[config.mk]
export PLATFORM = asap7
export DESIGN_NAME = pc
export DESIGN_NICKNAME = d
export VERILOG_FILES = /design/src/rtl/pc.sv
export SDC_FILE = /design/constraint.sdc
export NUM_CORES = 1
export LEC_CHECK = 0
export ABC_CLOCK_PERIOD_IN_PS = 305
export BUFFER_PORTS_ARGS = -buffer_cell BUFx2_ASAP7_75t_R
export CORE_AREA = 2.5 2.5 6.6 6.8
export CORNER = BC
export CTS_CLUSTER_SIZE = 40
export DETAILED_ROUTE_END_ITERATION = 6
export DIE_AREA = 0 0 9.1 9.3
export GPL_ROUTABILITY_DRIVEN = 0
export MAX_ROUTING_LAYER = M5
export PLACE_DENSITY = 0.7
export SLEW_MARGIN = 20
export SYNTH_ARGS = -nofsm -noshare
export SYNTH_HDL_FRONTEND = slang
export SYNTH_SLANG_ARGS = --single-unit
[constraint.sdc]
# times in ps, capacitances in fF
create_clock -name CLK -period 305 [get_ports CLK]
set_input_delay 15.25 -clock CLK [delete_from_list [all_inputs] [get_ports CLK]]
set_output_delay 15.25 -clock CLK [all_outputs]
set_load 10 [all_outputs]
[src/rtl/pc.sv]
// Program counter for the 8-bit CPU datapath: each clock it either steps by STEP
// or loads an absolute target from immediate; synchronous active-high reset.
module pc #(
  parameter int               WIDTH     = 8,
  parameter logic [WIDTH-1:0] RESET_VAL = '0,
  parameter logic [WIDTH-1:0] STEP      = WIDTH'(1)
) (
  input  logic             CLK,
  input  logic             reset,
  input  logic             PCsrc,
  input  logic [WIDTH-1:0] immediate,
  output logic [WIDTH-1:0] PC
);

  // immediate is only read on the load branch, so X there cannot reach PC while stepping
  always_ff @(posedge CLK) begin
    if (reset) begin
      PC <= RESET_VAL;
    end else if (PCsrc) begin
      PC <= immediate;
    end else begin
      PC <= PC + STEP;
    end
  end

endmodule

[asap7_excerpts/config.mk]
# Excerpt of asap7/config.mk
# The design's config.mk overrides what is set with ?=.
export DONT_USE_CELLS          = *x1p*_ASAP7* *xp*_ASAP7*
export DONT_USE_CELLS          += SDF* ICG*
export IO_PLACER_H             ?= M4
export IO_PLACER_V             ?= M5
export MIN_ROUTING_LAYER       ?= M2
export MIN_CLK_ROUTING_LAYER   ?= M4
export MAX_ROUTING_LAYER       ?= M7
[asap7_excerpts/tech.lef]
# Excerpt of asap7/lef/asap7_tech_1x_201209.lef
LAYER M1
  TYPE ROUTING ;
  DIRECTION VERTICAL ;
  PITCH 0.036 ;
  WIDTH 0.018 ;
END M1
LAYER M2
  TYPE ROUTING ;
  DIRECTION HORIZONTAL ;
  WIDTH 0.018 ;
  PITCH 0.045 0.036 ;
END M2
LAYER M3
  TYPE ROUTING ;
  DIRECTION VERTICAL ;
  PITCH 0.036 ;
  WIDTH 0.018 ;
END M3
LAYER M4
  TYPE ROUTING ;
  DIRECTION HORIZONTAL ;
  PITCH 0.048 ;
  WIDTH 0.024 ;
END M4
LAYER M5
  TYPE ROUTING ;
  DIRECTION VERTICAL ;
  PITCH 0.048 ;
  WIDTH 0.024 ;
END M5
LAYER M6
  TYPE ROUTING ;
  DIRECTION HORIZONTAL ;
  PITCH 0.064 ;
  WIDTH 0.032 ;
END M6
LAYER M7
  TYPE ROUTING ;
  DIRECTION VERTICAL ;
  PITCH 0.064 ;
  WIDTH 0.032 ;
  TYPE ROUTING ;
  DIRECTION VERTICAL ;
END M7
# Excerpt of asap7/lef/asap7sc7p5t_28_R_1x_220121a.lef
SITE asap7sc7p5t
  CLASS CORE ;
  SIZE 0.054 BY 0.270 ;
END asap7sc7p5t
[asap7_excerpts/setRC.tcl]
# Excerpt of asap7/setRC.tcl
# Resistance in kohm and capacitance in fF, per um of wire. Final timing uses extracted values instead.
set_layer_rc -layer M2 -resistance 4.62311E-02 -capacitance 1.84542E-01
set_layer_rc -layer M3 -resistance 3.63251E-02 -capacitance 1.53955E-01
set_layer_rc -layer M4 -resistance 2.03083E-02 -capacitance 1.89434E-01
set_layer_rc -layer M5 -resistance 1.93005E-02 -capacitance 1.71593E-01
set_layer_rc -layer M6 -resistance 1.18619E-02 -capacitance 1.76146E-01
set_layer_rc -layer M7 -resistance 1.25311E-02 -capacitance 1.47030E-01
set_wire_rc -signal -resistance 3.23151E-02 -capacitance 1.73323E-01
set_wire_rc -clock -resistance 5.13971E-02 -capacitance 1.44549E-01
[asap7_excerpts/cells.lib]
/* Parts of the Liberty data used for synthesis and timing (excerpt, values as in the source). It
   holds, for a selection of cell families, the type with the most instances after synthesis of run
   1. Some cells of the worst setup path after layout of run 1 are included. Some of that path's
   arcs have their delay table, with only the index points near the path's slews and loads. Where
   several tables fit an arc's edges, the slowest sets its delay; tables that set no delay on this
   path are left out. Further tables are examples, with their first few index points only. All files
   have the units and conditions of the first. Other cells, attributes and tables are omitted. */
/* asap7/lib/NLDM/asap7sc7p5t_AO_RVT_FF_nldm_211120.lib.gz */
library (asap7sc7p5t_AO_RVT_FF_nldm_211120) {
  delay_model : table_lookup;
  capacitive_load_unit (1,ff);
  leakage_power_unit : "1pW";
  time_unit : "1ps";
  voltage_unit : "1V";
  nom_temperature : 0;
  nom_voltage : 0.77;
  operating_conditions (PVT_0P77V_0C) {
    process : 1;
    temperature : 0;
    voltage : 0.77;
  }
  lu_table_template (delay_template_7x7_x1) {
    variable_1 : input_net_transition;
    variable_2 : total_output_net_capacitance;
  }
  cell (AO221x2_ASAP7_75t_R) {
    area : 0.16038;
    pin (Y) {
      direction : output;
      function : "(A1 * A2) + (B1 * B2) + (C)";
      timing () {
        related_pin : "C";
        timing_sense : positive_unate;
        timing_type : combinational;
        when : "(A1 * !A2 * B1 * !B2)";
        cell_fall (delay_template_7x7_x1) {
          index_1 ("5, 10");
          index_2 ("1.44, 2.88");
          values ( \
            "25.6064, 28.5583", \
            "26.7387, 29.6882" \
          );
        }
      }
    }
    pin (A1) {
      direction : input;
      capacitance : 0.523944;
    }
    pin (A2) {
      direction : input;
      capacitance : 0.489429;
    }
    pin (B1) {
      direction : input;
      capacitance : 0.570629;
    }
    pin (B2) {
      direction : input;
      capacitance : 0.537131;
    }
    pin (C) {
      direction : input;
      capacitance : 0.533998;
    }
  }
}
/* asap7/lib/NLDM/asap7sc7p5t_INVBUF_RVT_FF_nldm_220122.lib.gz */
library (asap7sc7p5t_INVBUF_RVT_FF_nldm_211120) {
  cell (INVx1_ASAP7_75t_R) {
    area : 0.04374;
    leakage_power () {
      value : 32.6162;
    }
    pin (Y) {
      direction : output;
      function : "!A";
    }
    pin (A) {
      direction : input;
      capacitance : 0.683716;
    }
  }
}
/* asap7/lib/NLDM/asap7sc7p5t_OA_RVT_FF_nldm_211120.lib.gz */
library (asap7sc7p5t_OA_RVT_FF_nldm_211120) {
  lu_table_template (delay_template_7x7_x1) {
    variable_1 : input_net_transition;
    variable_2 : total_output_net_capacitance;
  }
  cell (OA211x2_ASAP7_75t_R) {
    area : 0.11664;
    pin (Y) {
      direction : output;
      function : "(A1 * B * C) + (A2 * B * C)";
      timing () {
        related_pin : "A1";
        timing_sense : positive_unate;
        timing_type : combinational;
        cell_fall (delay_template_7x7_x1) {
          index_1 ("10, 20, 40, 80");
          index_2 ("1.44, 2.88");
          values ( \
            "23.382, 26.1797", \
            "25.5373, 28.3181", \
            "29.6306, 32.4652", \
            "35.9326, 38.8888" \
          );
        }
      }
    }
    pin (A1) {
      direction : input;
      capacitance : 0.541166;
    }
    pin (A2) {
      direction : input;
      capacitance : 0.570419;
    }
    pin (B) {
      direction : input;
      capacitance : 0.437017;
    }
    pin (C) {
      direction : input;
      capacitance : 0.447261;
    }
  }
}
/* asap7/lib/NLDM/asap7sc7p5t_SIMPLE_RVT_FF_nldm_211120.lib.gz */
library (asap7sc7p5t_SIMPLE_RVT_FF_nldm_250407) {
  lu_table_template (delay_template_7x7) {
    variable_1 : input_net_transition;
    variable_2 : total_output_net_capacitance;
  }
  cell (AND2x2_ASAP7_75t_R) {
    area : 0.08748;
    cell_leakage_power : 91.3895;
    leakage_power () {
      value : 91.3895;
    }
    pin (Y) {
      direction : output;
      function : "(A * B)";
    }
    pin (A) {
      direction : input;
      capacitance : 0.565527;
    }
    pin (B) {
      direction : input;
      capacitance : 0.577011;
    }
  }
  cell (OR4x1_ASAP7_75t_R) {
    area : 0.10206;
    pin (Y) {
      direction : output;
      function : "(A) + (B) + (C) + (D)";
      timing () {
        related_pin : "A";
        timing_sense : positive_unate;
        timing_type : combinational;
        cell_fall (delay_template_7x7) {
          index_1 ("40, 80");
          index_2 ("1.44, 2.88, 5.76, 11.52");
          values ( \
            "33.297, 38.0753, 46.0905, 60.2347", \
            "40.5978, 45.3613, 53.4889, 67.9403" \
          );
        }
      }
    }
    pin (A) {
      direction : input;
      capacitance : 0.65693;
    }
    pin (B) {
      direction : input;
      capacitance : 0.613645;
    }
    pin (C) {
      direction : input;
      capacitance : 0.612334;
    }
    pin (D) {
      direction : input;
      capacitance : 0.630443;
    }
  }
}
/* asap7/lib/NLDM/asap7sc7p5t_SEQ_RVT_FF_nldm_220123.lib */
library (asap7sc7p5t_SEQ_RVT_FF_nldm_220123) {
  lu_table_template (delay_template_7x7) {
    variable_1 : input_net_transition;
    variable_2 : total_output_net_capacitance;
  }
  power_lut_template (passive_power_template_7x1) {
    variable_1 : input_transition_time;
  }
  cell (DFFHQNx1_ASAP7_75t_R) {
    area : 0.2916;
    leakage_power () {
      value : 150.698;
    }
    pin (QN) {
      direction : output;
      function : "IQN";
      timing () {
        related_pin : "CLK";
        timing_sense : non_unate;
        timing_type : rising_edge;
        cell_fall (delay_template_7x7) {
          index_1 ("10, 20, 40");
          index_2 ("2.88, 5.76, 11.52");
          values ( \
            "43.095, 51.954, 66.7169", \
            "45.8049, 54.6668, 69.46", \
            "49.7248, 58.5865, 73.3693" \
          );
        }
      }
    }
    pin (CLK) {
      direction : input;
      capacitance : 0.52201;
      internal_power () {
        when : "(!D * !QN)";
        fall_power (passive_power_template_7x1) {
          index_1 ("5, 10, 20");
          values ( \
            "0.729938, 0.724046, 0.718802" \
          );
        }
      }
    }
    pin (D) {
      direction : input;
      capacitance : 0.62135;
    }
    ff (IQN,IQNN) {
      clocked_on : "CLK";
      next_state : "!D";
    }
  }
}
# Cells and area after synthesis of run 1, for the excerpt's cell types

Instances and area:

| cell type        | count | area of all instances (um^2) |
|---|---|---|
| INVx1            | 10    | 0.437 |
| DFFHQNx1         | 8     | 2.333 |
| AND2x2           | 5     | 0.437 |
| OA211x2          | 2     | 0.233 |
| AO221x2          | 1     | 0.160 |
| OR4x1            | 1     | 0.102 |
| other types (17) | 31    | 3.280 |
| total            | 58    | 6.984 |

# Worst setup path after layout of run 1, arc by arc

With extracted wires. A load is pins plus wire; the timer also models wire resistance, so a delay can differ from the table's value at that load.

Path type: reg-to-reg
Clock arrival at the launching flip-flop: 27.6 ps

Arcs:

| cell type | timing arc | edge in and out | wire delay to the input (ps) | slew at the input (ps) | fanout | output load (fF) | cell delay (ps) |
|---|---|---|---|---|---|---|---|
| DFFHQNx1  | CLK->QN    | rise->fall      | 0.0                          | 11.7                   | 8      | 7.41             | 56.3 |
| OR4x1     | A->Y       | fall->fall      | 0.7                          | 47.9                   | 5      | 3.81             | 41.9 |
| OA211x2   | A1->Y      | fall->fall      | 0.4                          | 26.9                   | 1      | 0.61             | 25.3 |
| AO221x2   | C->Y       | fall->fall      | 0.0                          | 9.5                    | 1      | 0.77             | 25.2 |

Arrival time: 177.7 ps
Required time: 329.8 ps
Setup slack: 152.2 ps

==> results.md, run 1 <==
* Die height at 9.30 µm
* Final setup violation count at 0
* Vias in the first global route at 543
* CP max-delay cell: DFFHQNx1
* Hpwl dp at 126 µm
* Buf/Inv on CP at 0
* Layout Area Growth over Synthesis at 28.0%
* Leak at 4.86 nW
* Seq/Total Area, Yosys at 33.4%
* Synth Cell Area at 6.98 µm²
* Largest reg by FF count: PC
* Peak per-stage delay on the critical path at 56 ps
* Post-Synthesis Cells at 58
* RSZ-0062 raised after global routing: false
* Total CTS buffers at 3
* First-pass GRT wire length at 240 µm
* CP Data Required Time at 330 ps
* Yosys warns at 1
* Remaining antenna violation count at 0
* Status: completed
* Worst rel slew slack at 83.0%
* Clk_skew at 1.47 ps
* Row cnt at 15
* Setup crit start: PC[0]
* CP Max Fanout at 8
* Clock Sinks at 8
* Hold Violations, Final at 0
* Tot GR Track Use at 3.01%
* Endpoint class of the critical path: flop
* Starting Density at 42.6%
* Cells along the critical path: OR4x1 -> OA211x2 -> AO221x2
* Max cap viols at 0
* Least-Margin Pin Slew at 54.4 ps
* Fraction of registers with async set/reset at 0%
* Yosys top cell area share at 33.4%
* Synth Area per Inst at 0.120 µm²
* # DRC at 0
* Largest registers in the final layout: PC (8)
* Setup CP Type: reg -> reg
* Initial drt markers at 38
* DIE AREA at 84.6 µm²
* Main synth FF type: DFFHQNx1
* Post-synthesis register bit count at 8
* Setup TNS at 0 ps
* Reg2reg start: PC[0]
* Hold_buf cts at 0
* Dominant cells by area after synthesis: DFFHQNx1 (33%), AND2x2 (6.3%), INVx1 (6.3%), AND3x1 (5.0%), OR3x1 (5.0%)
* CP top delay family: flip-flops
* Final WL at 148 µm
* Max reg flops at 8
* Routed WL per cell at 1.41 µm
* Slew Viols, Final at 0
* Die Width at 9.10 µm
* Port buffer count at 18
* Power per Cell Area at 11,400 nW/µm²
* Final #Nets at 88
* Worst ir drop on vdd at 2860 µV
* Hold Startpoint: immediate[6]
* # IOs at 19
* CTS tree: done
* Post-CTS setup buffer count at 0
* Largest net degree at the start of global routing at 13
* Antenna diodes at 0
* Clock Latency Late Sink at 28 ps
* Startpoint types: flop
* Syn_nets at 69
* Root buffer cell: BUFx2
* Total iterations of the first detailed-routing run at 3
* Post-synth top area cell: DFFHQNx1
* Hold Crit Class: in -> reg
* Distinct cells, synth at 23
* Routed vias at 527
* Core region area at 16.4 µm²
* Max Freq at 6.54 GHz
* Data arrival, critical path at 178 ps
* Fin util at 54.5%
* Post-CTS sizing at 0
* Gr ovfl total at 0
* Via/cell ratio at 5.02
* Tcrit/Tclk final at 50.1%
* H-tree depth at 1
* Clock tree buffer depth at 2
* Clk slew on worst S/H paths at 12 ps
* Total power at 102 µW
* Share of layout cells above drive strength 1 at 45.3%
* Period minus WS final at 153 ps
-- report_power, final --
part	switching, mW	internal [mW]	total, mW
clock	0.0134	0.0132	0.0266
combinational	0.0163	0.0117	0.0280
sequential	0.00459	0.0426	0.0472
total	0.0343	0.0674	0.102
-- layout by cell type (no fill, tap or decap) --
| cell | instances |
|---|---|
| AO21x1 | 1 |
| OAI21x1 | 2 |
| AND5x1 | 1 |
| NAND3x1 | 1 |
| AO221x2 | 1 |
| NOR2x1 | 3 |
| INVx1 | 10 |
| AND2x2 | 5 |
| OR3x1 | 4 |
| NOR3x1 | 1 |
| OR4x1 | 1 |
| AND3x1 | 4 |
| OA211x2 | 2 |
| AO32x1 | 2 |
| AND4x2 | 1 |
| NAND2x1 | 2 |
| DFFHQNx1 | 8 |
| XNOR2x2 | 1 |
| BUFx2 | 21 |
| OA21x2 | 3 |
| OR5x1 | 1 |
-- path summary, 6_finish.rpt --
path,to,slack [ps],depth (start not counted)
worst max register to register,PC[7],152,3
worst max-delay path,PC[7],152,3
worst min-delay path,PC[6],3,2
worst min register to register,PC[6],49,2
-- synthesized netlist by cell type (2+ instances only) --
cell type   n
INVx1      10
OA21x2      3
AND3x1      4
NOR2x1      3
BUFx6f      2
AND2x2      5
OAI21x1     2
DFFHQNx1    8
NAND2x1     2
AO32x1      2
OR3x1       4
OA211x2     2
-- layout make-up --
type	count	area, µm²
Multi-Input combinational cell	36	3.76
Sequential cell	8	2.33
Inverter	10	0.437
Fill cell	109	7.46
Clock buffer	3	0.219
Timing Repair Buffer	18	1.31
Tap cell	30	0.875
-- per-layer routing --
metal	part of all wire (%)	track usage (%)	vias up	wire length [µm]
M5	13	2.63	0	19
M7	0	-	-	0
M6	0	-	0	0
M1	-	-	233	-
M3	39	3.18	29	58
M4	9.5	1.34	13	14
M2	37	4.56	252	55
-- stage by stage --
step,instance area (µm²),hold WS (ps),instances,worst slack (ps)
6_report,8.94,2.58,105,152
2_1_floorplan,6.98,20.4,58,160
3_5_place_dp,8.72,32.6,102,150
5_1_grt,8.94,1.36,105,150
3_3_place_gp,8.72,32.3,102,150
4_1_cts,8.94,2.17,105,153
-- kinds of logic (layout without fill, tap and decap cells) --
kind of cell	after synthesis	in the layout	share of synthesized area (%)
compound gates	11	11	18.0
buf+inv	14	31	12.7
flops	8	8	33.4
xor+xnor	1	1	2.30
simple gates	24	24	33.6
No activity file was read; power rests on OpenSTA's default activity.
==> run 2: changes to the inputs <==
Settings changed: ABC_CLOCK_PERIOD_IN_PS 305 to 125, CORE_AREA 2.5 2.5 6.6 6.8 to 2.5 2.5 6.7 6.9, DIE_AREA 0 0 9.1 9.3 to 0 0 9.2 9.4.
Clock period 305 ps to 125 ps, I/O delays scaled along.
==> run 2 against run 1 <==
The flow now finishes with violations (negative setup slack); sequential cell count unchanged; register-to-register slack worse by 160 ps; clock skew up 0.56 ps; worst hold slack worse by 1.3 ps; sequential share of layout area down 3.3 points; fmax up 14%.
==> results.md, run 2 (same netlist as run 1, synthesis figures left out) <==
* Hold Violations, Final at 0 (unchanged)
* Most common cell after layout, fill and taps aside: BUFx2
* Clk slew on worst S/H paths at 13 ps (about the same)
* Row cnt at 15 (unchanged)
* Routed vias at 596 (+13%)
* Gr ovfl total at 0 (unchanged)
* R2r setup slk at -9 ps (-161 ps)
* DIE AREA at 86.5 µm² (+2.2%)
* Slew Viols, Final at 0 (unchanged)
* Least-Margin Pin Slew at 53.0 ps (-1.40 ps)
* CTS tree: done
* Root buffer cell: BUFx2
* Leak at 6.35 nW (+31%)
* Power per Cell Area at 27,100 nW/µm² (+140%)
* H-tree depth at 1 (unchanged)
* Total iterations of the first detailed-routing run at 2 (-1)
* R2R cell count at 3 (unchanged)
* Status: finished with violations
* Port buffer count at 18 (unchanged)
* Die Width at 9.20 µm (+1.1%)
* Fin util at 61.1% (+6.6 points)
* Period minus WS final at 134 ps (-19.1 ps)
* Remaining antenna violation count at 0 (unchanged)
* Via/cell ratio at 5.09 (+1.5%)
* Final WL at 163 µm (+10%)
* WHS Path Cells at 3 (+1)
* Clk_skew at 2.02 ps (+0.557 ps)
* Core region area at 16.8 µm² (+2.7%)
* Largest reg by FF count: PC
* Share of layout cells above drive strength 1 at 58.6% (+13 points)
* Cells along the critical path: OR4x1 -> OA211x2 -> AO221x2
* Commonest non-fill, non-tap cells in the layout: BUFx2 (19), BUFx3 (10), DFFHQNx1 (7)
* Tot GR Track Use at 3.02% (+0.012 points)
* Total CTS buffers at 3 (unchanged)
* Hold endpoint: PC[3]
* # IOs at 19 (unchanged)
* Largest net degree at the start of global routing at 10 (-3)
* Die height at 9.40 µm (+1.1%)
* Fin cells at 117 (+11%)
* Endpoint class of the critical path: flop
* CP top delay family: compound AO/OA/AOI/OAI gates
* Initial drt markers at 14 (-63%)
* Instance count on the critical path at 3 (unchanged)
* Vias in the first global route at 568 (+4.6%)
* Worst ir drop on vdd at 8060 µV (+180%)
* DP Cell Count at 110 (+7.8%)
* Final setup violation count at 3 (+3)
* R2R Path End: PC[7]
* Failing checks: negative setup slack
* Antenna diodes at 0 (unchanged)
* Worst rel slew slack at 83.4% (+0.44 points)
* Setup CP Type: reg -> reg
* Peak per-stage delay on the critical path at 44 ps (-12 ps)
* Max reg flops at 8 (unchanged)
* Max cap viols at 0 (unchanged)
* Buf/Inv on CP at 0 (unchanged)
* Hold Crit Class: in -> reg
* # DRC at 0 (unchanged)
* Hold Startpoint: immediate[3]
* Layout Area Growth over Synthesis at 47.4%
* Reg2reg start: PC[2]
* Final #Nets at 99 (+13%)
* CP Data Required Time at 150 ps (-180 ps)
* Tcrit/Tclk final at 107% (+57 points)
* Clock Latency Late Sink at 28 ps (about the same)
* Filler cells at 96 (-12%)
* Largest registers in the final layout: PC (8)
* Hpwl dp at 138 µm (+10%)
* Routed WL per cell at 1.39 µm (-1.2%)
* Clock Sinks at 8 (unchanged)
* Startpoint types: flop
* Data arrival, critical path at 158 ps (-19 ps)
* First-pass GRT wire length at 257 µm (+7.1%)
* Max Freq at 7.48 GHz (+14%)
* Final setup margin at -8.68 ps (-161 ps)
* Starting Density at 41.5% (-1.1 points)
* Clock tree buffer depth at 2 (unchanged)
* CP max-delay cell: DFFHQNx2
* CP Max Fanout at 5 (-3)
* RSZ-0062 raised after global routing: true
==> run 2: worst register-to-register path, delay by kind of cell (launching register included) <==
kind | cells | stage delay (ps)
flops | 1 | 44
simple gates | 1 | 36
compound gates | 2 | 50
==> run 2: through the flow <==
step / setup TNS [ps] / worst slack [ps] / hold WS (ps) / total power [mW] / area, µm²
4_1_cts: -12.3 / -8.29 / 0.700 / 0.280 / 10.2
6_report: -12.3 / -8.68 / 1.24 / 0.279 / 10.3
3_5_place_dp: -40.8 / -14.7 / 23.5 / 0.197 / 9.46
3_3_place_gp: -36.0 / -13.5 / 23.3 / 0.196 / 9.46
5_1_grt: -26.4 / -12.0 / 1.08 / 0.284 / 10.3
2_1_floorplan: -48.7 / -18.9 / 11.4 / 0.176 / 7.03
==> run 2: routing by layer <==
metal	routed length (µm)	part of all wire (%)	vias up	global-route usage, %
M1	-	-	256	-
M2	60	37	295	4.34
M3	70	43	35	4.21
M4	20	12	10	1.38
M5	12	7.4	0	1.52
M6	0	0	0	-
M7	0	0	-	-
==> run 2: layout make-up <==
| type | count | area [µm²] | area share, % |
|---|---|---|---|
| flip-flops and latches | 8 | 2.35 | 22.8 |
| clock buffers | 4 | 0.292 | 2.83 |
| repair buffers | 29 | 2.52 | 24.5 |
| inverters | 10 | 0.496 | 4.82 |
| multi-input cells | 36 | 3.76 | 36.5 |
| well taps | 30 | 0.875 | 8.50 |
==> run 2: report_power, final <==
group | internal (mW) | leakage [nW] | total (mW) | switching [mW]
Sequential | 0.104 | 1.33 | 0.110 | 0.00586
Clock | 0.0422 | 0.174 | 0.0772 | 0.0350
Combinational | 0.0423 | 4.84 | 0.0915 | 0.0492
==> run 2: how the worst max path moves through the flow <==
stage / endpoint / start
3_5_place_dp: PC[5] / PC[4]
5_1_grt: PC[7] / PC[2]
6_report: PC[7] / PC[2]
4_1_cts: PC[7] / PC[2]
3_3_place_gp: PC[5] / PC[4]
2_1_floorplan: PC[7] / PC[2]
==> run 2: repair_timing <==
| action | CTS | global route |
|---|---|---|
| gates resized for setup | 12 | 2 |
| hold buffers | 2 | 0 |
| setup endpoints to repair | 8 | 8 |
| pin swaps | 6 | 5 |
| hold endpoints to repair | 2 | 0 |
| setup buffers | 1 | 0 |
==> run 3: changes to the inputs <==
Settings changed: CAP_MARGIN set to 25, SETUP_SLACK_MARGIN set to 2.0.
==> run 3 against run 2 <==
The run still ends with negative setup slack unresolved; count of clock-buffer cells in the layout unchanged; global-route usage stayed put; first-iteration DRC count is the same.
==> results.md, run 3 (same netlist as run 1, synthesis figures left out) <==
* Core region area at 16.8 µm² (unchanged)
* Die Width at 9.20 µm (unchanged)
* Hold Crit Class: in -> reg
* Total power at 279 µW (+0.17%)
* Final #Nets at 99 (unchanged)
* Final WL at 163 µm (unchanged)
* Commonest non-fill, non-tap cells in the layout: BUFx2 (19), BUFx3 (10), DFFHQNx1 (7)
* H-tree depth at 1 (unchanged)
* Antenna diodes at 0 (unchanged)
* Endpoint class of the critical path: flop
* RSZ-0062 raised after global routing: true
* Data arrival, critical path at 158 ps (about the same)
* Place WS at -14.7 ps (unchanged)
* Initial drt markers at 14 (unchanged)
* Fin cells at 117 (unchanged)
* Gr ovfl total at 0 (unchanged)
* Port buffer count at 18 (unchanged)
* Failing checks: negative setup slack
* Total CTS buffers at 3 (unchanged)
* # IOs at 19 (unchanged)
* Routed vias at 586 (-1.7%)
* DP Cell Count at 110 (unchanged)
* Via/cell ratio at 5.01 (-1.7%)
* Status: finished with violations
* Layout Area Growth over Synthesis at 47.8%
* Final instance area at 10.3 µm² (+0.28%)
* Vias in the first global route at 570 (+0.35%)
* Remaining antenna violation count at 0 (unchanged)
* Row cnt at 15 (unchanged)
* Power per Cell Area at 27,000 nW/µm² (-0.11%)
* Clock Sinks at 8 (unchanged)
* Tot GR Track Use at 3.02% (unchanged)
* Total iterations of the first detailed-routing run at 2 (unchanged)
* Period minus WS final at 134 ps (-0.00976 ps)
* Die height at 9.40 µm (unchanged)
* DIE AREA at 86.5 µm² (unchanged)
* R2R cell count at 3 (unchanged)
* Largest registers in the final layout: PC (8)
* Final setup violation count at 3 (unchanged)
* Setup CP Type: reg -> reg
* Share of layout cells above drive strength 1 at 58.6% (unchanged)
* CP Max Fanout at 5 (unchanged)
* Hpwl dp at 138 µm (unchanged)
* Hold Violations, Final at 0 (unchanged)
* Routed WL per cell at 1.39 µm (unchanged)
* Most common cell after layout, fill and taps aside: BUFx2
* Largest reg by FF count: PC
* Hold Slack at 1.26 ps (+0.0169 ps)
* Max cap viols at 0 (unchanged)
* Root buffer cell: BUFx2
* Slew Viols, Final at 0 (unchanged)
* CTS tree: done
* CP Data Required Time at 150 ps (about the same)
* WHS Path Cells at 3 (unchanged)
* Tcrit/Tclk final at 107% (about the same)
* Worst rel slew slack at 83.3% (-0.12 points)
* Least-Margin Pin Slew at 53.4 ps (+0.385 ps)
* # DRC at 0 (unchanged)
* Area after DPL at 9.46 µm² (unchanged)
* Worst ir drop on vdd at 7540 µV (-6.4%)
* Startpoint types: flop
* Final setup margin at -8.67 ps (+0.00976 ps)
* Clock tree buffer depth at 2 (unchanged)
* Starting Density at 41.5% (unchanged)
* Clk slew on worst S/H paths at 13 ps (about the same)
* Clk_skew at 2.02 ps (-0.00971 ps)
* Largest net degree at the start of global routing at 10 (unchanged)
* Max reg flops at 8 (unchanged)
* Leak at 6.40 nW (+0.83%)
* Max Freq at 7.48 GHz (about the same)
* Clock Latency Late Sink at 28 ps (about the same)
* First-pass GRT wire length at 257 µm (unchanged)
[run 3: worst paths after layout]
| check | start | to | slack (ps) |
|---|---|---|---|
| hold / removal | immediate[3] | PC[3] | 1 |
| setup / recovery | PC[2] | PC[7] | -9 |
| hold reg to reg | PC[6] | PC[6] | 49 |
| setup reg to reg | PC[2] | PC[7] | -9 |
[run 3: repair_timing]
item | CTS | global route
setup buffers | 1 | 0
hold buffers | 2 | 0
setup endpoints to repair | 10 | 11
resized for setup | 14 | 1
pin swaps | 10 | 5
cloned | 0 | 0
hold endpoints to repair | 2 | 0
[run 3: layer usage]
metal,wire [µm],vias to the layer above,GRT usage (%)
M2,60,287,4.34
M7,0,-,-
M4,20,10,1.38
M3,69,33,4.21
M5,12,0,1.52
M1,-,256,-
M6,0,0,-
[run 3: critical path, stage by stage (launching register included)]
cell and delay, ps:
DFFHQNx2 44, OR4x1 36, OA211x2 25, AO221x2 25
[run 3: through the flow]
step | util (%) | setup TNS (ps)
detailed placement | 56.2 | -40.8
floorplan | - | -48.7
global route | 61.3 | -25.4
finish | 61.3 | -12.3
global placement | 56.2 | -36.0
CTS | 61.1 | -12.3
[run 3: cell type report]
type	instances	area (µm²)
Clock buffer	4	0.292
Fill cell	98	6.52
Inverter	10	0.496
Multi-Input combinational cell	36	3.76
Sequential cell	8	2.35
Tap cell	30	0.875
Timing Repair Buffer	29	2.55
[run 3: power breakdown]
part / internal (mW) / switching (mW)
Combinational: 0.0428 / 0.0492
Clock: 0.0422 / 0.0349
Sequential: 0.104 / 0.00585
